**src/rtl/cpu_pkg.sv**
```systemverilog
// cpu_pkg
// Shared definitions for the microcoded CPU sequencer:
//   - opcode prefixes the sequencer decodes to resolve the next PC
//   - bit positions of the microinstruction ROM fields
//   - the sequencer state enum
// No ports; imported by uinstr_sequencer and ret_stack.
package cpu_pkg;

    // Conditional/unconditional jump opcodes live in instruction[21:19]
    localparam logic [2:0]  OP_JUMP = 3'b100;
    localparam logic [2:0]  OP_JZE  = 3'b101;
    localparam logic [2:0]  OP_JNE  = 3'b110;
    localparam logic [2:0]  OP_JCY  = 3'b111;

    // Subroutine call is identified by instruction[21:10]
    localparam logic [11:0] OP_BSR  = 12'h700;

    // Return is a single full-width encoding
    localparam logic [21:0] OP_RET  = 22'h060000;

    // Microinstruction field positions
    localparam int ALU_HI    = 32;
    localparam int ALU_LO    = 29;
    localparam int SH_HI     = 28;
    localparam int SH_LO     = 27;
    localparam int KMX_BIT   = 26;
    localparam int MR_BIT    = 25;
    localparam int MW_BIT    = 24;
    localparam int BUSB_HI   = 23;
    localparam int BUSB_LO   = 18;
    localparam int BUSC_HI   = 17;
    localparam int BUSC_LO   = 12;
    localparam int TWORD_HI  = 11;
    localparam int TWORD_LO  = 5;
    localparam int BUSA_HI   = 4;
    localparam int BUSA_LO   = 0;

    typedef enum logic [2:0] {
        ST_IDLE,
        ST_FETCH,
        ST_WAIT_I,
        ST_DECODE,
        ST_EXEC,
        ST_MEM
    } state_t;

endpackage

```
**src/rtl/ret_stack.sv**
```systemverilog
// ret_stack
// LIFO of return addresses for BSR/RET.
// Ports:
//   clk, rst_n   : clock, asynchronous active-low reset (empties the stack)
//   push, pop    : push push_data / discard top entry (ignored when full / empty)
//   push_data    : address to save
//   top          : most recently pushed entry (undefined content when empty)
//   full, empty  : occupancy status
module ret_stack
    import cpu_pkg::*;
#(
    parameter int DEPTH = 4,
    parameter int WIDTH = 11
) (
    input  logic             clk,
    input  logic             rst_n,
    input  logic             push,
    input  logic             pop,
    input  logic [WIDTH-1:0] push_data,
    output logic [WIDTH-1:0] top,
    output logic             full,
    output logic             empty
);

    localparam int IDX_W = $clog2(DEPTH);
    localparam int PTR_W = IDX_W + 1;

    logic [WIDTH-1:0] mem [DEPTH];
    logic [PTR_W-1:0] sp;
    logic [IDX_W-1:0] top_idx;

    assign full    = (sp == PTR_W'(DEPTH));
    assign empty   = (sp == '0);
    // The low bits of sp wrap to 0 when full, so sp-1 still lands on the last slot
    assign top_idx = sp[IDX_W-1:0] - IDX_W'(1);
    assign top     = mem[top_idx];

    // Stack pointer counts occupied entries; only it needs resetting
    always_ff @(posedge clk or negedge rst_n) begin
        if (!rst_n) begin
            sp <= '0;
        end else if (push && !full) begin
            sp <= sp + PTR_W'(1);
        end else if (pop && !empty) begin
            sp <= sp - PTR_W'(1);
        end
    end

    // Entry storage; content below sp is never read, so no reset is needed
    always_ff @(posedge clk) begin
        if (push && !full) begin
            mem[sp[IDX_W-1:0]] <= push_data;
        end
    end

endmodule

```
**src/rtl/uinstr_sequencer.sv**
```systemverilog
// uinstr_sequencer
// Fetch/decode/execute sequencer for the microcoded CPU.
// Ports:
//   clk, rst_n          : clock (posedge logic), asynchronous active-low reset
//   run                 : start/continue fetching
//   imem_req/addr       : program memory request and address (= pc)
//   imem_valid/data     : program memory response
//   instruction         : instruction register driven to the microinstruction ROM
//   HOLD                : low only in DECODE, lets the ROM update
//   micro_instruction   : ROM output; only MR/MW are used here
//   flag_z, flag_cy     : datapath flags, sampled in EXEC
//   dmem_req/ack        : data memory handshake for MR/MW instructions
//   pc                  : program counter
//   stack_err           : sticky return-stack overflow/underflow
module uinstr_sequencer
    import cpu_pkg::*;
#(
    parameter int PC_W        = 11,
    parameter int STACK_DEPTH = 4
) (
    input  logic            clk,
    input  logic            rst_n,
    input  logic            run,
    output logic            imem_req,
    output logic [PC_W-1:0] imem_addr,
    input  logic            imem_valid,
    input  logic [21:0]     imem_data,
    output logic [21:0]     instruction,
    output logic            HOLD,
    input  logic [32:0]     micro_instruction,
    input  logic            flag_z,
    input  logic            flag_cy,
    output logic            dmem_req,
    input  logic            dmem_ack,
    output logic [PC_W-1:0] pc,
    output logic            stack_err
);

    state_t state, next_state;

    logic [PC_W-1:0] pc_inc;
    logic [PC_W-1:0] pc_next;
    logic [PC_W-1:0] jump_target;
    logic [PC_W-1:0] bsr_target;
    logic [PC_W-1:0] stack_top;
    logic [2:0]      opcode;
    logic            is_bsr;
    logic            is_ret;
    logic            is_mem;
    logic            in_exec;
    logic            push;
    logic            pop;
    logic            full;
    logic            empty;
    logic            err_event;
    logic            unused_fields;

    assign imem_addr   = pc;
    assign in_exec     = (state == ST_EXEC);
    assign opcode      = instruction[21:19];
    assign is_bsr      = (instruction[21:10] == OP_BSR);
    assign is_ret      = (instruction == OP_RET);
    assign is_mem      = micro_instruction[MR_BIT] | micro_instruction[MW_BIT];
    assign pc_inc      = pc + PC_W'(1);
    assign jump_target = PC_W'(instruction[10:0]);
    assign bsr_target  = PC_W'(instruction[9:0]);

    // Fields the datapath consumes but the sequencer does not
    assign unused_fields = ^{micro_instruction[32:26], micro_instruction[23:0]};

    // Stack operations happen only in EXEC; overflow/underflow skip the access
    assign push      = in_exec && is_bsr && !full;
    assign pop       = in_exec && is_ret && !empty;
    assign err_event = in_exec && ((is_bsr && full) || (is_ret && empty));

    ret_stack #(
        .DEPTH (STACK_DEPTH),
        .WIDTH (PC_W)
    ) u_ret_stack (
        .clk       (clk),
        .rst_n     (rst_n),
        .push      (push),
        .pop       (pop),
        .push_data (pc_inc),
        .top       (stack_top),
        .full      (full),
        .empty     (empty)
    );

    // State register
    always_ff @(posedge clk or negedge rst_n) begin
        if (!rst_n) begin
            state <= ST_IDLE;
        end else begin
            state <= next_state;
        end
    end

    // Next-state and handshake outputs; all outputs are pure functions of state
    // so reset drives them to their idle values without waiting for a clock
    always_comb begin
        next_state = state;
        imem_req   = 1'b0;
        HOLD       = 1'b1;
        dmem_req   = 1'b0;
        case (state)
            ST_IDLE: begin
                if (run) next_state = ST_FETCH;
            end
            ST_FETCH: begin
                imem_req   = 1'b1;
                next_state = ST_WAIT_I;
            end
            ST_WAIT_I: begin
                imem_req = 1'b1;
                if (imem_valid) next_state = ST_DECODE;
            end
            ST_DECODE: begin
                HOLD       = 1'b0;
                next_state = ST_EXEC;
            end
            ST_EXEC: begin
                if (is_mem)   next_state = ST_MEM;
                else if (run) next_state = ST_FETCH;
                else          next_state = ST_IDLE;
            end
            ST_MEM: begin
                dmem_req = 1'b1;
                if (dmem_ack) next_state = run ? ST_FETCH : ST_IDLE;
            end
            default: next_state = ST_IDLE;
        endcase
    end

    // Next-PC decode from the instruction register; T_word is deliberately ignored
    always_comb begin
        pc_next = pc_inc;
        if (is_bsr) begin
            pc_next = bsr_target;
        end else if (is_ret) begin
            pc_next = empty ? pc_inc : stack_top;
        end else begin
            case (opcode)
                OP_JUMP: pc_next = jump_target;
                OP_JZE:  pc_next = flag_z  ? jump_target : pc_inc;
                OP_JNE:  pc_next = !flag_z ? jump_target : pc_inc;
                OP_JCY:  pc_next = flag_cy ? jump_target : pc_inc;
                default: pc_next = pc_inc;
            endcase
        end
    end

    // Instruction register loads once per fetch, when memory answers in WAIT_I
    always_ff @(posedge clk or negedge rst_n) begin
        if (!rst_n) begin
            instruction <= '0;
        end else if (state == ST_WAIT_I && imem_valid) begin
            instruction <= imem_data;
        end
    end

    // PC and sticky stack error update at the end of EXEC
    always_ff @(posedge clk or negedge rst_n) begin
        if (!rst_n) begin
            pc        <= '0;
            stack_err <= 1'b0;
        end else if (in_exec) begin
            pc        <= pc_next;
            stack_err <= stack_err | err_event;
        end
    end

endmodule

```
**config.mk**
```make
export PLATFORM = asap7
export DESIGN_NAME = uinstr_sequencer
export DESIGN_NICKNAME = d
export VERILOG_FILES = /design/src/rtl/cpu_pkg.sv /design/src/rtl/ret_stack.sv /design/src/rtl/uinstr_sequencer.sv
export SDC_FILE = /design/constraint.sdc
export NUM_CORES = 1
export LEC_CHECK = 0
export BUFFER_PORTS_ARGS = -buffer_cell BUFx2_ASAP7_75t_R
export CAP_MARGIN = 5
export CORE_MARGIN = 1.5
export CORE_UTILIZATION = 41
export CORNER = WC
export CTS_CLUSTER_SIZE = 10
export DETAILED_ROUTE_END_ITERATION = 8
export PLACE_DENSITY = 0.67
export SYNTH_ARGS = -nofsm -noshare
export SYNTH_HDL_FRONTEND = slang
export SYNTH_SLANG_ARGS = --single-unit
```
**constraint.sdc**
```tcl
# times in ps, capacitances in fF
create_clock -name clk -period 550 [get_ports clk]
set_clock_uncertainty 5 [all_clocks]
set_input_delay 0 -clock clk [delete_from_list [all_inputs] [get_ports clk]]
set_output_delay 0 -clock clk [all_outputs]
set_load 2 [all_outputs]
```
**asap7_excerpts/config.mk**
```make
# From asap7/config.mk (excerpt)
# A value set with ?= is a default, which the design's own settings replace.
export DONT_USE_CELLS          = *x1p*_ASAP7* *xp*_ASAP7*
export DONT_USE_CELLS          += SDF* ICG*
export IO_PLACER_H             ?= M4
export IO_PLACER_V             ?= M5
export PLACE_DENSITY ?= 0.60
export MIN_ROUTING_LAYER       ?= M2
export MIN_CLK_ROUTING_LAYER   ?= M4
export MAX_ROUTING_LAYER       ?= M7
```
**asap7_excerpts/tech.lef**
```lef
# From asap7/lef/asap7_tech_1x_201209.lef (excerpt)
LAYER M1
  TYPE ROUTING ;
  DIRECTION VERTICAL ;
  PITCH 0.036 ;
  WIDTH 0.018 ;
END M1
LAYER M2
  TYPE ROUTING ;
  DIRECTION HORIZONTAL ;
  WIDTH 0.018 ;
  PITCH 0.045 0.036 ;
END M2
LAYER M3
  TYPE ROUTING ;
  DIRECTION VERTICAL ;
  PITCH 0.036 ;
  WIDTH 0.018 ;
END M3
LAYER M4
  TYPE ROUTING ;
  DIRECTION HORIZONTAL ;
  PITCH 0.048 ;
  WIDTH 0.024 ;
END M4
LAYER M5
  TYPE ROUTING ;
  DIRECTION VERTICAL ;
  PITCH 0.048 ;
  WIDTH 0.024 ;
END M5
LAYER M6
  TYPE ROUTING ;
  DIRECTION HORIZONTAL ;
  PITCH 0.064 ;
  WIDTH 0.032 ;
END M6
LAYER M7
  TYPE ROUTING ;
  DIRECTION VERTICAL ;
  PITCH 0.064 ;
  WIDTH 0.032 ;
  TYPE ROUTING ;
  DIRECTION VERTICAL ;
END M7
# From asap7/lef/asap7sc7p5t_28_R_1x_220121a.lef (excerpt)
SITE asap7sc7p5t
  CLASS CORE ;
  SIZE 0.054 BY 0.270 ;
END asap7sc7p5t
```
**asap7_excerpts/setRC.tcl**
```tcl
# From asap7/setRC.tcl (excerpt)
# Resistance in kohm and capacitance in fF, per um of wire. Final timing uses extracted values instead.
set_layer_rc -layer M2 -resistance 4.62311E-02 -capacitance 1.84542E-01
set_layer_rc -layer M3 -resistance 3.63251E-02 -capacitance 1.53955E-01
set_layer_rc -layer M4 -resistance 2.03083E-02 -capacitance 1.89434E-01
set_layer_rc -layer M5 -resistance 1.93005E-02 -capacitance 1.71593E-01
set_layer_rc -layer M6 -resistance 1.18619E-02 -capacitance 1.76146E-01
set_layer_rc -layer M7 -resistance 1.25311E-02 -capacitance 1.47030E-01
set_wire_rc -signal -resistance 3.23151E-02 -capacitance 1.73323E-01
set_wire_rc -clock -resistance 5.13971E-02 -capacitance 1.44549E-01
```
**asap7_excerpts/cells.lib**
```liberty
/* An excerpt, not the whole library; the values are those that the flow read. Cells: for some kinds
   of gate, the type with the most total area after synthesis (run 1). It also covers part of the
   worst setup path after synthesis (run 1). Some of that path's arcs have their delay table, with
   only the index points near the path's slews and loads. Of an arc's conditions, only those that
   set its delay on the path are kept. Further tables are examples, with their first few index
   points only. Units and nominal conditions, the same in each file, are given once. Everything else
   is left out. */
/* asap7/lib/NLDM/asap7sc7p5t_AO_RVT_SS_nldm_211120.lib.gz */
library (asap7sc7p5t_AO_RVT_SS_nldm_211120) {
  delay_model : table_lookup;
  capacitive_load_unit (1,ff);
  leakage_power_unit : "1pW";
  time_unit : "1ps";
  voltage_unit : "1V";
  input_threshold_pct_fall : 50;
  input_threshold_pct_rise : 50;
  nom_temperature : 100;
  nom_voltage : 0.63;
  output_threshold_pct_fall : 50;
  output_threshold_pct_rise : 50;
  slew_lower_threshold_pct_fall : 10;
  slew_lower_threshold_pct_rise : 10;
  slew_upper_threshold_pct_fall : 90;
  slew_upper_threshold_pct_rise : 90;
  operating_conditions (PVT_0P63V_100C) {
    process : 1;
    temperature : 100;
    voltage : 0.63;
  }
  cell (AO21x1_ASAP7_75t_R) {
    area : 0.08748;
    leakage_power () {
      value : 1595.57;
    }
    pin (Y) {
      direction : output;
      function : "(A1 * A2) + (B)";
    }
    pin (A1) {
      direction : input;
      capacitance : 0.514506;
      rise_capacitance : 0.514506;
      fall_capacitance : 0.50706;
    }
    pin (A2) {
      direction : input;
      capacitance : 0.528252;
      rise_capacitance : 0.528014;
      fall_capacitance : 0.528252;
    }
    pin (B) {
      direction : input;
      capacitance : 0.529141;
      rise_capacitance : 0.525341;
      fall_capacitance : 0.529141;
    }
  }
}
/* asap7/lib/NLDM/asap7sc7p5t_INVBUF_RVT_SS_nldm_220122.lib.gz */
library (asap7sc7p5t_INVBUF_RVT_SS_nldm_211120) {
  lu_table_template (delay_template_7x7_x1) {
    variable_1 : input_net_transition;
    variable_2 : total_output_net_capacitance;
  }
  cell (BUFx2_ASAP7_75t_R) {
    area : 0.0729;
    leakage_power () {
      value : 1885.9;
    }
    pin (Y) {
      direction : output;
      function : "A";
    }
    pin (A) {
      direction : input;
      capacitance : 0.5065;
      rise_capacitance : 0.5065;
      fall_capacitance : 0.506375;
    }
  }
  cell (BUFx4f_ASAP7_75t_R) {
    area : 0.11664;
    pin (Y) {
      direction : output;
      function : "A";
      timing () {
        related_pin : "A";
        timing_sense : positive_unate;
        timing_type : combinational;
        cell_fall (delay_template_7x7_x1) {
          index_1 ("20, 40, 80");
          index_2 ("5.76, 11.52");
          values ( \
            "36.0107, 43.8242", \
            "42.9951, 50.8029", \
            "53.7715, 61.8424" \
          );
        }
      }
    }
    pin (A) {
      direction : input;
      capacitance : 0.948612;
      rise_capacitance : 0.948612;
      fall_capacitance : 0.947817;
    }
  }
}
/* asap7/lib/NLDM/asap7sc7p5t_OA_RVT_SS_nldm_211120.lib.gz */
library (asap7sc7p5t_OA_RVT_SS_nldm_211120) {
  lu_table_template (delay_template_7x7_x1) {
    variable_1 : input_net_transition;
    variable_2 : total_output_net_capacitance;
  }
  cell (OA21x2_ASAP7_75t_R) {
    area : 0.10206;
    leakage_power () {
      value : 2495.68;
    }
    pin (Y) {
      direction : output;
      function : "(A1 * B) + (A2 * B)";
      timing () {
        related_pin : "B";
        timing_sense : positive_unate;
        timing_type : combinational;
        when : "(A1 * !A2)";
        cell_rise (delay_template_7x7_x1) {
          index_1 ("20, 40, 80");
          index_2 ("1.44, 2.88");
          values ( \
            "35.238, 41.0318", \
            "40.1875, 45.9779", \
            "48.4416, 54.4008" \
          );
        }
      }
    }
    pin (A1) {
      direction : input;
      capacitance : 0.513005;
      rise_capacitance : 0.508331;
      fall_capacitance : 0.513005;
    }
    pin (A2) {
      direction : input;
      capacitance : 0.542924;
      rise_capacitance : 0.542924;
      fall_capacitance : 0.542145;
    }
    pin (B) {
      direction : input;
      capacitance : 0.531608;
      rise_capacitance : 0.531608;
      fall_capacitance : 0.525547;
    }
  }
}
/* asap7/lib/NLDM/asap7sc7p5t_SEQ_RVT_SS_nldm_220123.lib */
library (asap7sc7p5t_SEQ_RVT_SS_nldm_220123) {
  lu_table_template (delay_template_7x7) {
    variable_1 : input_net_transition;
    variable_2 : total_output_net_capacitance;
  }
  power_lut_template (passive_power_template_7x1) {
    variable_1 : input_transition_time;
  }
  cell (DFFASRHQNx1_ASAP7_75t_R) {
    area : 0.37908;
    leakage_power () {
      value : 4004.39;
    }
    pin (QN) {
      direction : output;
      function : "IQN";
      timing () {
        related_pin : "CLK";
        timing_sense : non_unate;
        timing_type : rising_edge;
        cell_rise (delay_template_7x7) {
          index_1 ("5, 10");
          index_2 ("2.88, 5.76");
          values ( \
            "97.0244, 119.339", \
            "98.8772, 121.191" \
          );
        }
      }
    }
    pin (CLK) {
      direction : input;
      capacitance : 0.433982;
      rise_capacitance : 0.433982;
      fall_capacitance : 0.433396;
      internal_power () {
        when : "(!D * !RESETN * !SETN * !QN)";
        rise_power (passive_power_template_7x1) {
          index_1 ("5, 10");
          values ( \
            "0.212268, 0.210696" \
          );
        }
      }
    }
    pin (D) {
      direction : input;
      capacitance : 0.527811;
      rise_capacitance : 0.527811;
      fall_capacitance : 0.521693;
    }
    pin (RESETN) {
      direction : input;
      capacitance : 0.704025;
      rise_capacitance : 0.704025;
      fall_capacitance : 0.701066;
    }
    pin (SETN) {
      direction : input;
      capacitance : 1.02641;
      rise_capacitance : 1.02641;
      fall_capacitance : 1.0259;
    }
    ff (IQN,IQNN) {
      clear : "!SETN";
      clocked_on : "CLK";
      next_state : "!D";
      preset : "!RESETN";
    }
  }
}
/* asap7/lib/NLDM/asap7sc7p5t_SIMPLE_RVT_SS_nldm_211120.lib.gz */
library (asap7sc7p5t_SIMPLE_RVT_SS_nldm_211120) {
  lu_table_template (delay_template_7x7_x1) {
    variable_1 : input_net_transition;
    variable_2 : total_output_net_capacitance;
  }
  cell (NAND2x1_ASAP7_75t_R) {
    area : 0.08748;
    leakage_power () {
      value : 1019.9;
    }
    pin (Y) {
      direction : output;
      function : "(!A) + (!B)";
    }
    pin (A) {
      direction : input;
      capacitance : 0.924899;
      rise_capacitance : 0.924899;
      fall_capacitance : 0.89242;
    }
    pin (B) {
      direction : input;
      capacitance : 0.924444;
      rise_capacitance : 0.924352;
      fall_capacitance : 0.924444;
    }
  }
  cell (NAND3x1_ASAP7_75t_R) {
    area : 0.16038;
    pin (Y) {
      direction : output;
      function : "(!A) + (!B) + (!C)";
      timing () {
        related_pin : "C";
        timing_sense : negative_unate;
        timing_type : combinational;
        cell_fall (delay_template_7x7_x1) {
          index_1 ("20, 40, 80");
          index_2 ("0.72, 1.44");
          values ( \
            "16.5574, 19.7663", \
            "19.9081, 23.5321", \
            "24.3822, 28.6824" \
          );
        }
      }
    }
    pin (A) {
      direction : input;
      capacitance : 1.2053;
      rise_capacitance : 1.2042;
      fall_capacitance : 1.2053;
    }
    pin (B) {
      direction : input;
      capacitance : 1.17111;
      rise_capacitance : 1.17111;
      fall_capacitance : 1.12726;
    }
    pin (C) {
      direction : input;
      capacitance : 1.11928;
      rise_capacitance : 1.11928;
      fall_capacitance : 1.06684;
    }
  }
  cell (OR5x1_ASAP7_75t_R) {
    area : 0.11664;
    pin (Y) {
      direction : output;
      function : "(A) + (B) + (C) + (D) + (E)";
      timing () {
        related_pin : "E";
        timing_sense : positive_unate;
        timing_type : combinational;
        cell_fall (delay_template_7x7_x1) {
          index_1 ("20, 40");
          index_2 ("1.44, 2.88");
          values ( \
            "80.7947, 91.9709", \
            "83.8743, 95.0801" \
          );
        }
      }
    }
    pin (A) {
      direction : input;
      capacitance : 0.483058;
      rise_capacitance : 0.483058;
      fall_capacitance : 0.480976;
    }
    pin (B) {
      direction : input;
      capacitance : 0.434739;
      rise_capacitance : 0.428503;
      fall_capacitance : 0.434739;
    }
    pin (C) {
      direction : input;
      capacitance : 0.433194;
      rise_capacitance : 0.425076;
      fall_capacitance : 0.433194;
    }
    pin (D) {
      direction : input;
      capacitance : 0.434474;
      rise_capacitance : 0.424912;
      fall_capacitance : 0.434474;
    }
    pin (E) {
      direction : input;
      capacitance : 0.47167;
      rise_capacitance : 0.461119;
      fall_capacitance : 0.47167;
    }
  }
}
```
The excerpt's cells in the synthesized netlist (run 1)
{"lib_cell": "DFFASRHQNx1", "n": 40, "area_um2": 15.163}
{"lib_cell": "NAND2x1", "n": 69, "area_um2": 6.036}
{"lib_cell": "OA21x2", "n": 50, "area_um2": 5.103}
{"lib_cell": "AO21x1", "n": 54, "area_um2": 4.724}
{"lib_cell": "BUFx2", "n": 34, "area_um2": 2.479}
{"lib_cell": "NAND3x1", "n": 2, "area_um2": 0.321}
{"lib_cell": "OR5x1", "n": 2, "area_um2": 0.233}
{"lib_cell": "BUFx4f", "n": 1, "area_um2": 0.117}
{"lib_cell": "types not in the excerpt (26)", "n": 251, "area_um2": 31.595}
{"lib_cell": "all cells", "n": 503, "area_um2": 65.770}

Cell delays on the worst setup path before layout (run 1)
OpenSTA, ideal clock, no wires.
{"block": "synth_path_start", "path_kind": "flip-flop to flip-flop", "launch_clock_arrival_ps": 0.0}
{"lib_cell": "DFFASRHQNx1", "arc": "CLK->QN", "edge_in_out": "rise->rise", "in_slew_ps": 0.0, "fanout": 5, "output_load_fF": 4.08, "arc_delay_ps": 104.5}
{"lib_cell": "NAND3x1", "arc": "C->Y", "edge_in_out": "rise->fall", "in_slew_ps": 78.3, "fanout": 1, "output_load_fF": 0.47, "arc_delay_ps": 22.7}
{"lib_cell": "OR5x1", "arc": "E->Y", "edge_in_out": "fall->fall", "in_slew_ps": 24.3, "fanout": 4, "output_load_fF": 1.95, "arc_delay_ps": 85.5}
{"lib_cell": "OR4x1", "arc": "B->Y", "edge_in_out": "fall->fall", "in_slew_ps": 39.6, "fanout": 5, "output_load_fF": 2.60, "arc_delay_ps": 74.6}
{"lib_cell": "OR3x1", "arc": "C->Y", "edge_in_out": "fall->fall", "in_slew_ps": 41.5, "fanout": 5, "output_load_fF": 3.88, "arc_delay_ps": 70.1}
{"lib_cell": "BUFx4f", "arc": "A->Y", "edge_in_out": "fall->fall", "in_slew_ps": 49.3, "fanout": 10, "output_load_fF": 8.83, "arc_delay_ps": 49.7}
{"lib_cell": "NAND2x1", "arc": "B->Y", "edge_in_out": "fall->rise", "in_slew_ps": 29.8, "fanout": 1, "output_load_fF": 0.53, "arc_delay_ps": 18.8}
{"lib_cell": "OA21x2", "arc": "B->Y", "edge_in_out": "rise->rise", "in_slew_ps": 26.3, "fanout": 1, "output_load_fF": 0.52, "arc_delay_ps": 33.1}
{"block": "synth_capture", "arrival_time_ps": 459.1, "t_required_ps": 516.6, "slack_ps": 57.6}

==> out/results.txt, run 1 <==
The logs give 0 for the total congestion overflow and 157 µm² for the placeable core area. The die outline height works out to 15.7 µm. The most critical setup path has its startpoint at instruction[12].

Detailed placement finished with a half-perimeter wire length of 1.03 mm. The clock input transition at the sequential cells of the worst setup and hold paths was 41 ps. Counting flops with an async set or reset pin after synthesis yields a share of 47.6%. Total internal power: 0.000392 W. Buffers placed on the I/O ports in this run total 78. The number of slew-limit violations in the final report came out at 0.

NAND2x1_ASAP7_75t_R is the most common cell in the netlist. The post-synthesis sequential area ratio is 42.6%, and the slew at the pin closest to its max-slew limit is 167 ps. For the number of synthesis warnings, the log shows 1. Headroom to the max-slew limit came out at 47.7%. The routed design could run at a clock period as short as 527 ps. The tools report the number of global-route vias before repair as 5005. In the routed design, unresolved DRC markers number 0. The critical path contains buffers and inverters numbering 2 combined. The number of placed I/O pins came out at 110. In the final design database the tool counted 780 nets. The worst setup path is of the register to register kind.

By area the synthesized netlist is led by DFFASRHQNx1_ASAP7_75t_R 23%, DFFHQNx1_ASAP7_75t_R 20%, NAND2x1_ASAP7_75t_R 9.2%. The run gives 0 as the total count of hold-check failures in the final report. Kind of start point of the critical path: a register. TritonCTS built the clock tree.

Max-cap violations in this run came to 0. The tools report the type of destination of the critical path as a register. The most numerous cell type found on the critical path is NAND2x1_ASAP7_75t_R. The worst stage delay on the critical path is 115 ps, and the first-pass GRT wire length is 2.41 mm. The run finished with clean final reports. The run gives 986 nW as the static leakage.

Post-CTS timing repair inserted 0 buffers for setup. Of the total power, the clock network draws 16.7%. The share of post-route cells with drive strength above 1 is 46.1%, and the width of the chip is 15.7 µm.

Summed over all nets, the switching power comes to 0.000234 W. Data on the critical path is required at its endpoint by 622 ps. Setup repair after global routing left no endpoint under its margin. For this configuration, the core starts out at a cell density of 41.9%. The logs give 74.9 µm² for the instance area after placement and 0 for the final antenna diode count. The cell family contributing the most delay on the critical path is simple AND/OR/NAND/NOR gates. At the later pin of the worst-skew pair, clock insertion delay measures 98 ps. Setup violations remaining at the end of the flow were counted as 0. Dividing the detail-routed wire length by the instance count gives 1.85 µm. The layout overhead on the synthesized area works out to 28.0%.

Global routing consumed, over all layers together, 7.60% of the routing resources. The cell with the biggest individual delay on the critical path is DFFASRHQNx1_ASAP7_75t_R. The critical path goes through NAND2x1, OR5x1, BUFx2, OR2x2, OR3x1, BUFx3, NAND2x1, OA21x2. Count of different cell masters after synthesis: 34.

The mean post-synth cell area works out to 0.131 µm². Among all flip-flop cells after synthesis, the most frequent one is DFFHQNx1_ASAP7_75t_R. Combinational logic burns 49.5% of the power. The pin count of the biggest net entering global routing was 41; the number of storage elements in the synthesis netlist was 84. The peak clock frequency supported by timing was 1900 MHz; the post-cts sizing count was 0. Measured on the finished design, the core utilization comes to 53.6%. The number of nets still failing antenna checks after routing is 0. The count of cells in the finished layout, fillers not included, comes to 815. Summed over all instances, the cell type with the most area after synthesis is DFFASRHQNx1_ASAP7_75t_R. For this block, the via count after detailed routing is 5228. The detail-routed via count per cell was 6.41; the number of buffers on the longest clock path was 2. After synthesis, the largest area contributor takes up 23.1% of total cell area. After routing, the total negative slack on setup checks comes to 0 ps. Across the VDD grid, the largest voltage drop is 2.40 mV.

After synthesis, the most frequently instantiated cells are 69 x NAND2x1_ASAP7_75t_R, 54 x AO21x1_ASAP7_75t_R, 54 x INVx1_ASAP7_75t_R. The overall die area is 245 µm². Along the worst path, the maximum fanout reaches 22. The final weighted congestion in routability-driven placement is 0.539, and the total placed cells including tap cells is 701. The tools report the clock root buffer master as BUFx4_ASAP7_75t_R.

Summing all non-filler instances in the final layout gives an area of 84.2 µm². The run gives 600 ps as the arrival time of data at the critical path endpoint. In this run the worst hold path is classified as input pin to asynchronous set/reset pin.

Overall power consumption after layout is estimated at 0.000627 W. The tools report the area of the mapped netlist as 65.8 µm². The tools report the H-tree depth as 3. The logs give 5 for the first-pass detailed-route iteration total and 9 for the number of buffers added by the clock tree synthesis step.

The first-iteration detailed-routing DRC count is 120. Number of clock sinks: 84. Synthesis handed over a netlist of 503 instances. The number of placement rows came out at 46. Summed over all layers, the routed wires come to 1.51 mm. The fraction of the cycle the final worst path needs was 95.9%.

The fraction of power spent switching nets works out to 37.3%. In this run the power density over the cells is 7450 nW/µm². The startpoint identified for the worst register-to-register timing path is instruction[12].

Per report_power, the sequential group accounts for 33.8% of the total.
per-stage QoR:
step	hold WS, ps	setup slack, ps
floorplan	-33.2	57.6
global placement	25.0	39.8
detailed placement	26.3	34.1
CTS	1.27	28.3
global route	0.373	5.48
finish	5.66	22.7
state kept, by name, summed over array words and instances (netlist names):
signal,cells
u_ret_stack.sp,3
instruction,22
imem_addr,11
stack_err,1
u_ret_stack.mem,44
state,3
cell usage in the layout (no fill, tap or decap), drive strengths merged:
cell type  netlist  routed
AND2            10      10
AND3             7       7
AND4             8       8
AND5             1       1
AO21            54      54
AO22             2       2
AO221            2       2
BUF             42     220
DFFASRHQN       40      40
DFFHQN          44      44
INV             57      60
NAND2           69      69
NAND3            2       2
NOR2            24      24
NOR3             1       1
OA21            50      50
OA211           27      27
OA22             1       1
OAI21           13      13
OAI22            9       9
OR2             10      10
OR3             12      12
OR4              6       6
OR5              2       2
TIEHI            1      40
XNOR2            7       7
XOR2             2       2
kinds of logic (layout without fill, tap and decap cells):
group                     after synthesis  in the layout  share of synthesized area [%]
buffers and inverters                  99            280                           9.00
and+or+nand+nor                       152            152                           21.0
AOI/OAI and AO/OA                     158            158                           25.1
other                                   1             40                         0.0665
xor gates and xnor gates                9              9                           2.24
DFF                                    84             84                           42.6
what timing repair did:
item / CTS / global route
hold buffers: 97 / 1
endpoints found under the hold margin: 44 / 1
setup endpoints to repair: 0 / 0
tightest hold or removal path, cell delays in order:
cell and delay [ps]:
BUFx2_ASAP7_75t_R 19, BUFx2_ASAP7_75t_R 22, BUFx2_ASAP7_75t_R 22, BUFx2_ASAP7_75t_R 27, BUFx2_ASAP7_75t_R 71
routing by layer:
layer	GRT usage, %	vias to the layer above	wire length (µm)
M2	16.0	2852	558
M1	-	2061	-
M5	1.93	0	54
M7	0	-	0
M3	15.7	264	753
M6	0	0	0
M4	3.21	51	141
worst paths after layout:
path                       cells past startpoint                    end  slack, ps
min                                            5               state[2]          6
max reg2reg                                    8  u_ret_stack.mem[0][6]         23
max                                            8  u_ret_stack.mem[0][6]         23
max in group asynchronous                      5           imem_addr[6]        488
min in group clk                               6               state[2]          6
min reg2reg                                    1              stack_err         76
power by group through the flow:
stage	combinational (W)	clock [W]	sequential, W
6_report	0.000310	0.000105	0.000212
5_1_grt	0.000326	0.000110	0.000214
4_1_cts	0.000308	0.000105	0.000212
3_5_place_dp	0.000277	0	0.000217
3_3_place_gp	0.000275	0	0.000216
2_1_floorplan	0.000199	0	0.000221
cell type report:
| cell class | count | area (µm²) |
|---|---|---|
| Clock inverter | 3 | 0.277 |
| Tie cell | 40 | 1.75 |
| Fill cell | 788 | 72.8 |
| Timing Repair Buffer | 207 | 15.3 |
| Tap cell | 92 | 2.68 |
| Inverter | 57 | 2.54 |
| Multi-Input combinational cell | 319 | 31.8 |
| Sequential cell | 84 | 28.0 |
| Clock buffer | 13 | 1.85 |
(Power assumes the default switching activity.)
==> run 2, diff against run 1 <==
--- a/config.mk
+++ b/config.mk
@@ -8,11 +8,11 @@
 export BUFFER_PORTS_ARGS = -buffer_cell BUFx2_ASAP7_75t_R
 export CAP_MARGIN = 5
 export CORE_MARGIN = 1.5
-export CORE_UTILIZATION = 41
+export CORE_UTILIZATION = 56
 export CORNER = WC
 export CTS_CLUSTER_SIZE = 10
 export DETAILED_ROUTE_END_ITERATION = 8
-export PLACE_DENSITY = 0.67
+export PLACE_DENSITY = 0.85
 export SYNTH_ARGS = -nofsm -noshare
 export SYNTH_HDL_FRONTEND = slang
 export SYNTH_SLANG_ARGS = --single-unit
==> out/results.txt, run 2 (synthesis results as in run 1) <==
Most common library cell in the layout ignoring fill and taps: BUFx2_ASAP7_75t_R. For this design the ratio of total power to cell area is 7540 nW/µm². The worst path uses 93.6% of the clock period.

Routability-driven placement finished with a final weighted congestion of 0.564. The die covers 191 µm². For this design the top-level I/O count stands at 110. Setup violations remaining at the end of the flow were counted as 0. The floorplan has 39 rows. Across the VDD grid, the largest voltage drop is 6.67 mV. The clock root buffer master is BUFx4_ASAP7_75t_R. TritonCTS created 9 clock buffers. For the overall global routing resource usage, the log shows 9.68%. STA puts the critical path data required time at 619 ps. The library cells used most frequently in the layout, excluding fill and tap cells, are 175 x BUFx2_ASAP7_75t_R, 69 x NAND2x1_ASAP7_75t_R, 54 x INVx1_ASAP7_75t_R, 54 x AO21x1_ASAP7_75t_R, 50 x OA21x2_ASAP7_75t_R.

The width of the chip was 13.8 µm. Setup repair after global routing left no endpoint under its margin. The biggest fanout along the worst timing path works out to 22.

The flip-flop count of the largest register, all copies and words added is 44, and the number of clock sinks is 84. Across all hold checks on the routed design, the worst slack comes to 4.04 ps. The run gives 455 as the count of filler cells inserted in the layout.

The run gives 46 as the pin count of the biggest net entering global routing. In this run the worst hold path is classified as input pin to register. In this run the critical register-to-register path is launched from instruction[12]. Die outline height: 13.8 µm. The H-tree was split into 3 levels. The number of global-route vias before repair was 4984. 0 antenna diodes ended up in the layout. Detailed routing inserted a total of 5359 vias. The tools report the launching instance or port of the critical path as instruction[12]. With fillers left out, the area of the finished cells amounts to 81.5 µm². The tools report the peak clock frequency supported by timing as 1940 MHz. The M2 layer wirelength in the final routing is 465 µm.

The first-iteration detailed-routing DRC count is 142. The critical path is of the register to register type. The routed design uses 213 µm of M4 wire. TritonCTS built the clock tree.

The worst setup path is captured at a register. The slew at the pin closest to its max-slew limit was 205 ps; the DRC violations left was 0. After detailed routing, the total wire length is 1.54 mm.

The post-cts sizing count is 0, and the clock latency on the worst-skew pair is 97 ps. The flow ran to the end, and the final reports show no timing, DRC or antenna violations. The setup TNS is 0 ps.

The clock input transition at the sequential cells of the worst setup and hold paths works out to 38 ps. Summed over all nets, wire length on M3 after detailed routing comes to 806 µm. The placeable core area is 114 µm², and the number of slew-limit violations in the final report is 0.

The routed length per placed instance works out to 1.99 µm. Max-cap violations in this run came to 0. The logs give 73.7 µm² for the instance area after placement and 584 ps for the arrival time of data at the critical path endpoint. In this run the tightest slew margin relative to its limit is 36.0%. The clock passes through at most 2 buffers. The startpoint identified for the worst hold timing path is imem_data[19]. Total count of hold-check failures in the final report: 0. Of the cells placed in the final design, the portion with a size suffix greater than 1 is 43.9%. The number of buffer cells added on primary ports was 78. The half-perimeter wire length after detailed placement is 1.01 mm. In this run the static leakage power is 951 nW. The layout overhead on the synthesized area came out at 23.9%. Post-CTS timing repair inserted 0 buffers for setup. The total congestion overflow was 0. STA classifies the critical path startpoint as a register. For this run, the post-layout net count is 752.

The first global-routing pass estimated 2.44 mm of wire. Before antenna repair, the detailed router went through 4 iterations. For this configuration, the core starts out at a cell density of 57.8%. The detail route stage leaves a number of antenna-violating nets equal to 0.

The detail-routed via count per cell was 6.93; the clock period minus final worst setup slack was 515 ps.
[run 2: critical path, stage by stage, from the launching register on]
cell and delay [ps]:
DFFASRHQNx1_ASAP7_75t_R 119, NAND2x1_ASAP7_75t_R 23, OR5x1_ASAP7_75t_R 83, OR4x1_ASAP7_75t_R 79
OR3x1_ASAP7_75t_R 50, BUFx3_ASAP7_75t_R 57, NAND2x1_ASAP7_75t_R 31, OA21x2_ASAP7_75t_R 35
[run 2: what timing repair did]
item,in CTS,in global routing
hold buffers,78,2
endpoints found under the hold margin,47,2
endpoints found under the setup margin,0,0
[run 2: layout make-up]
type | instances | area, µm² | share of cell area, %
Clock buffer | 12 | 1.55 | 1.90
Clock inverter | 4 | 0.365 | 0.447
Inverter | 57 | 2.54 | 3.11
Multi-Input combinational cell | 319 | 31.8 | 39.1
Sequential cell | 84 | 28.0 | 34.4
Tap cell | 78 | 2.27 | 2.79
Tie cell | 40 | 1.75 | 2.15
Timing Repair Buffer | 179 | 13.2 | 16.2
[run 2: per-stage QoR]
stage | power [W] | utilization (%) | setup WS [ps] | instances
global placement | 0.000483 | 64.8 | 53.9 | 677
floorplan | 0.000421 | - | 57.6 | 542
detailed placement | 0.000487 | 64.8 | 51.2 | 677
global route | 0.000634 | 71.6 | 23.7 | 773
finish | 0.000614 | 71.6 | 35.1 | 773
CTS | 0.000607 | 71.5 | 46.2 | 771
[run 2: metal layers]
metal | track usage (%) | part of all wire, %
M2 | 19.9 | 30
M3 | 20.9 | 52
M4 | 3.94 | 14
M5 | 2.22 | 3.4
M6 | 0 | 0
M7 | 0 | 0
[run 2: final timing paths]
check / end / slack, ps / depth (start not counted)
max in group asynchronous: imem_addr[10] / 473 / 5
setup reg to reg: u_ret_stack.mem[2][7] / 35 / 7
hold reg to reg: stack_err / 80 / 1
hold / removal: instruction[19] / 4 / 5
setup / recovery: u_ret_stack.mem[2][7] / 35 / 7
min in group asynchronous: instruction[8] / 8 / 5
[run 2: power by group]
group          total (W)  leakage, nW  internal (W)  switching [W]
clock network  0.0000952         33.6     0.0000445      0.0000507
logic           0.000300          679      0.000152       0.000147
registers       0.000219          238      0.000181      0.0000385
total           0.000614          951      0.000377       0.000236
==> run 3, diff against run 2 <==
--- a/config.mk
+++ b/config.mk
@@ -7,12 +7,14 @@
 export LEC_CHECK = 0
 export BUFFER_PORTS_ARGS = -buffer_cell BUFx2_ASAP7_75t_R
 export CAP_MARGIN = 5
+export CELL_PAD_IN_SITES_DETAIL_PLACEMENT = 0
+export CELL_PAD_IN_SITES_GLOBAL_PLACEMENT = 1
 export CORE_MARGIN = 1.5
-export CORE_UTILIZATION = 56
+export CORE_UTILIZATION = 43
 export CORNER = WC
 export CTS_CLUSTER_SIZE = 10
 export DETAILED_ROUTE_END_ITERATION = 8
-export PLACE_DENSITY = 0.85
+export PLACE_DENSITY = 0.84
 export SYNTH_ARGS = -nofsm -noshare
 export SYNTH_HDL_FRONTEND = slang
 export SYNTH_SLANG_ARGS = --single-unit
==> out/results.txt, run 3 (synthesis results as in run 1) <==
The flow ran to the end, and the final reports show no timing, DRC or antenna violations. The logs give 31.8 µm² for the multi-input logic area and 2.53 mV for the worst voltage drop across the vdd grid. Clock period minus final worst setup slack: 512 ps.

Sequential cells burn 36.1% of the power. The sum of M4 wire segment lengths after detailed routing was 159 µm. In this run the remaining antenna-violating nets after routing total 0. Summed over all cells, the static leakage comes to 953 nW.

The number of setup buffers added after CTS was 0. Total count of hold-check failures in the final report: 0. For the worst setup path, the data arrival time is 581 ps. The H-tree was split into 3 levels. The register with the most flip-flops in the layout has 44 of them. The logs give 0 for the number of slew-limit violations in the final report and 0 for the post-cts sizing count. For this run, the top clock speed supported by timing is 1950 MHz. Entering global routing, the biggest net connects 37 pins. The detailed-route wire length is 1.48 mm, and the routed length per placed instance is 1.85 µm.

For this run, the post-layout net count is 767. The critical path class was register to register. The first detailed-routing pass took 4 iterations. In the final layout, flip-flops and latches occupy 28.0 µm². TritonCTS built the clock tree. Clock-pin slew was measured on the worst setup and hold paths at 37 ps. Walking the worst path, the cells encountered are NAND2x1, OR5x1, OR4x1, OR3x1, BUFx3, NAND2x1, OA21x2. The floorplan has 45 rows. The fraction of power spent switching nets was 38.6%; the half-perimeter wire length after detailed placement was 1.03 mm. After global routing the overflow that remains totals 0.

Once placement completed, the tool counted placed cells totaling 695. The first-pass GRT wire length was 2.35 mm. The number of buffers added by the clock tree synthesis step was 9; the total internal power was 0.000365 W.

STA classifies the critical path endpoint as a register. The count of filler cells inserted in the layout was 729; the power consumption was 0.000596 W. The final setup violation count was 0. The part of the total power dissipated in the clock network is 13.4%, and the slew at the pin closest to its max-slew limit is 221 ps.

The tree is rooted in a BUFx4_ASAP7_75t_R. Setup repair after global routing left no endpoint under its margin. The setup TNS was 0 ps. The tool flagged a number of max-cap violations equal to 0. The die is 15.4 µm wide.

The number of buffer cells added on primary ports was 78; the final antenna diode count was 0. The clock net in this run drives a total of 84 sinks. Worst stage delay on the critical path: 115 ps.

Most common library cell in the layout ignoring fill and taps: BUFx2_ASAP7_75t_R. The initial cell density of the core was 44.0%; the overall die area was 236 µm². In this run the vertical extent of the chip is 15.4 µm. After the first detailed-routing iteration, the DRC count stood at 122.

Of the total power, combinational logic draws 50.5%. The logs give 4956 for the number of global-route vias before repair and 800 for the filler-free cell count of the finished design. In the layout the commonest cells are 192 x BUFx2_ASAP7_75t_R, 69 x NAND2x1_ASAP7_75t_R, 54 x INVx1_ASAP7_75t_R, 54 x AO21x1_ASAP7_75t_R, 50 x OA21x2_ASAP7_75t_R. From synthesis to final layout, the design area changed by 25.3%. In this run the power spent charging and discharging nets is 0.000230 W.

The post-route netlist has 45.1% of its cells at a drive strength greater than 1. The fraction of the cycle the final worst path needs was 93.1%. Path class of the lowest-slack min-delay path: input pin to register. The most numerous cell type found on the critical path is NAND2x1_ASAP7_75t_R.

The detail-routed via count per cell works out to 6.56. The largest individual stage delay along the critical path comes from the cell DFFASRHQNx1_ASAP7_75t_R. For the worst setup path, the data required time is 619 ps. Dividing total power by cell area gives a power density of 7230 nW/µm². The placeable core area was 150 µm²; the final weighted congestion in routability-driven placement was 0.545. The routed design uses 749 µm of M3 wire. For this design the top-level I/O count stands at 110.

Headroom to the max-slew limit came out at 30.8%. The number of vias in the routed layout came out at 5248. After detailed routing, the wire length on M2 is 524 µm. In the routed design, unresolved DRC markers number 0. The number of buffers on the longest clock path is 2, and the biggest fanout along the worst timing path is 22.

STA classifies the critical path startpoint as a register. The overall global routing resource usage was 7.74%; the clock latency on the worst-skew pair was 97 ps.
run 3: cell count changes in the layout (fill, tap and decap cells not counted), sizes merged:
cell  change
BUF      +13
INV       +2
run 3: timing repair:
item,4_1_cts,5_1_grt
hold endpoints to repair,45,2
hold buffers,87,2
setup endpoints to repair,0,0
run 3: final timing paths:
| path | from | endpoint | slack, ps | depth (start not counted) |
|---|---|---|---|---|
| worst max-delay path | instruction[14] | u_ret_stack.mem[2][7] | 38 | 7 |
| worst min-delay path | imem_data[7] | instruction[7] | 5 | 5 |
| worst max register to register | instruction[14] | u_ret_stack.mem[2][7] | 38 | 7 |
| worst min register to register | stack_err | stack_err | 75 | 1 |
| max in group asynchronous | rst_n | u_ret_stack.sp[2] | 481 | 5 |
| min in group asynchronous | rst_n | imem_addr[4] | 9 | 5 |
run 3: critical path: cells and delay by family (launching register included):
kind	cells	cell delay [ps]
AOI/OAI and AO/OA	1	36
buffers and inverters	1	56
DFF	1	115
and+or+nand+nor	5	268
run 3: routing by layer:
metal	share of wire, %	global-route usage, %	up-vias
M1	-	-	2032
M2	35	16.4	2847
M3	51	16.1	320
M4	11	3.46	49
M5	3.1	1.57	0
M6	0	0	0
M7	0	0	-
run 3: power groups by stage:
stage | combinational, W | clock, W | sequential [W]
2_1_floorplan | 0.000199 | 0 | 0.000221
3_3_place_gp | 0.000267 | 0 | 0.000219
3_5_place_dp | 0.000270 | 0 | 0.000220
4_1_cts | 0.000301 | 0.0000810 | 0.000215
5_1_grt | 0.000317 | 0.0000845 | 0.000217
6_report | 0.000301 | 0.0000800 | 0.000215
run 3: layout make-up:
cell class,count,share of cell area (%)
clock buffer,10,1.20
multi-input combinational,319,38.6
clock inverter,6,0.619
tie,40,2.12
inverter,57,3.08
sequential,84,34.0
tap,90,3.18
timing repair buffer,194,17.2
run 3: stage by stage:
step | instance area (µm²) | utilization [%] | hold slack [ps] | setup WS, ps
3_5_place_dp | 74.4 | 49.7 | 28.0 | 44.1
2_1_floorplan | 67.5 | - | -33.2 | 57.6
5_1_grt | 82.4 | 55.1 | 0.982 | 21.6
3_3_place_gp | 74.4 | 49.7 | 25.9 | 50.6
4_1_cts | 82.3 | 55.0 | 0.108 | 40.5
6_report | 82.4 | 55.1 | 5.26 | 37.9
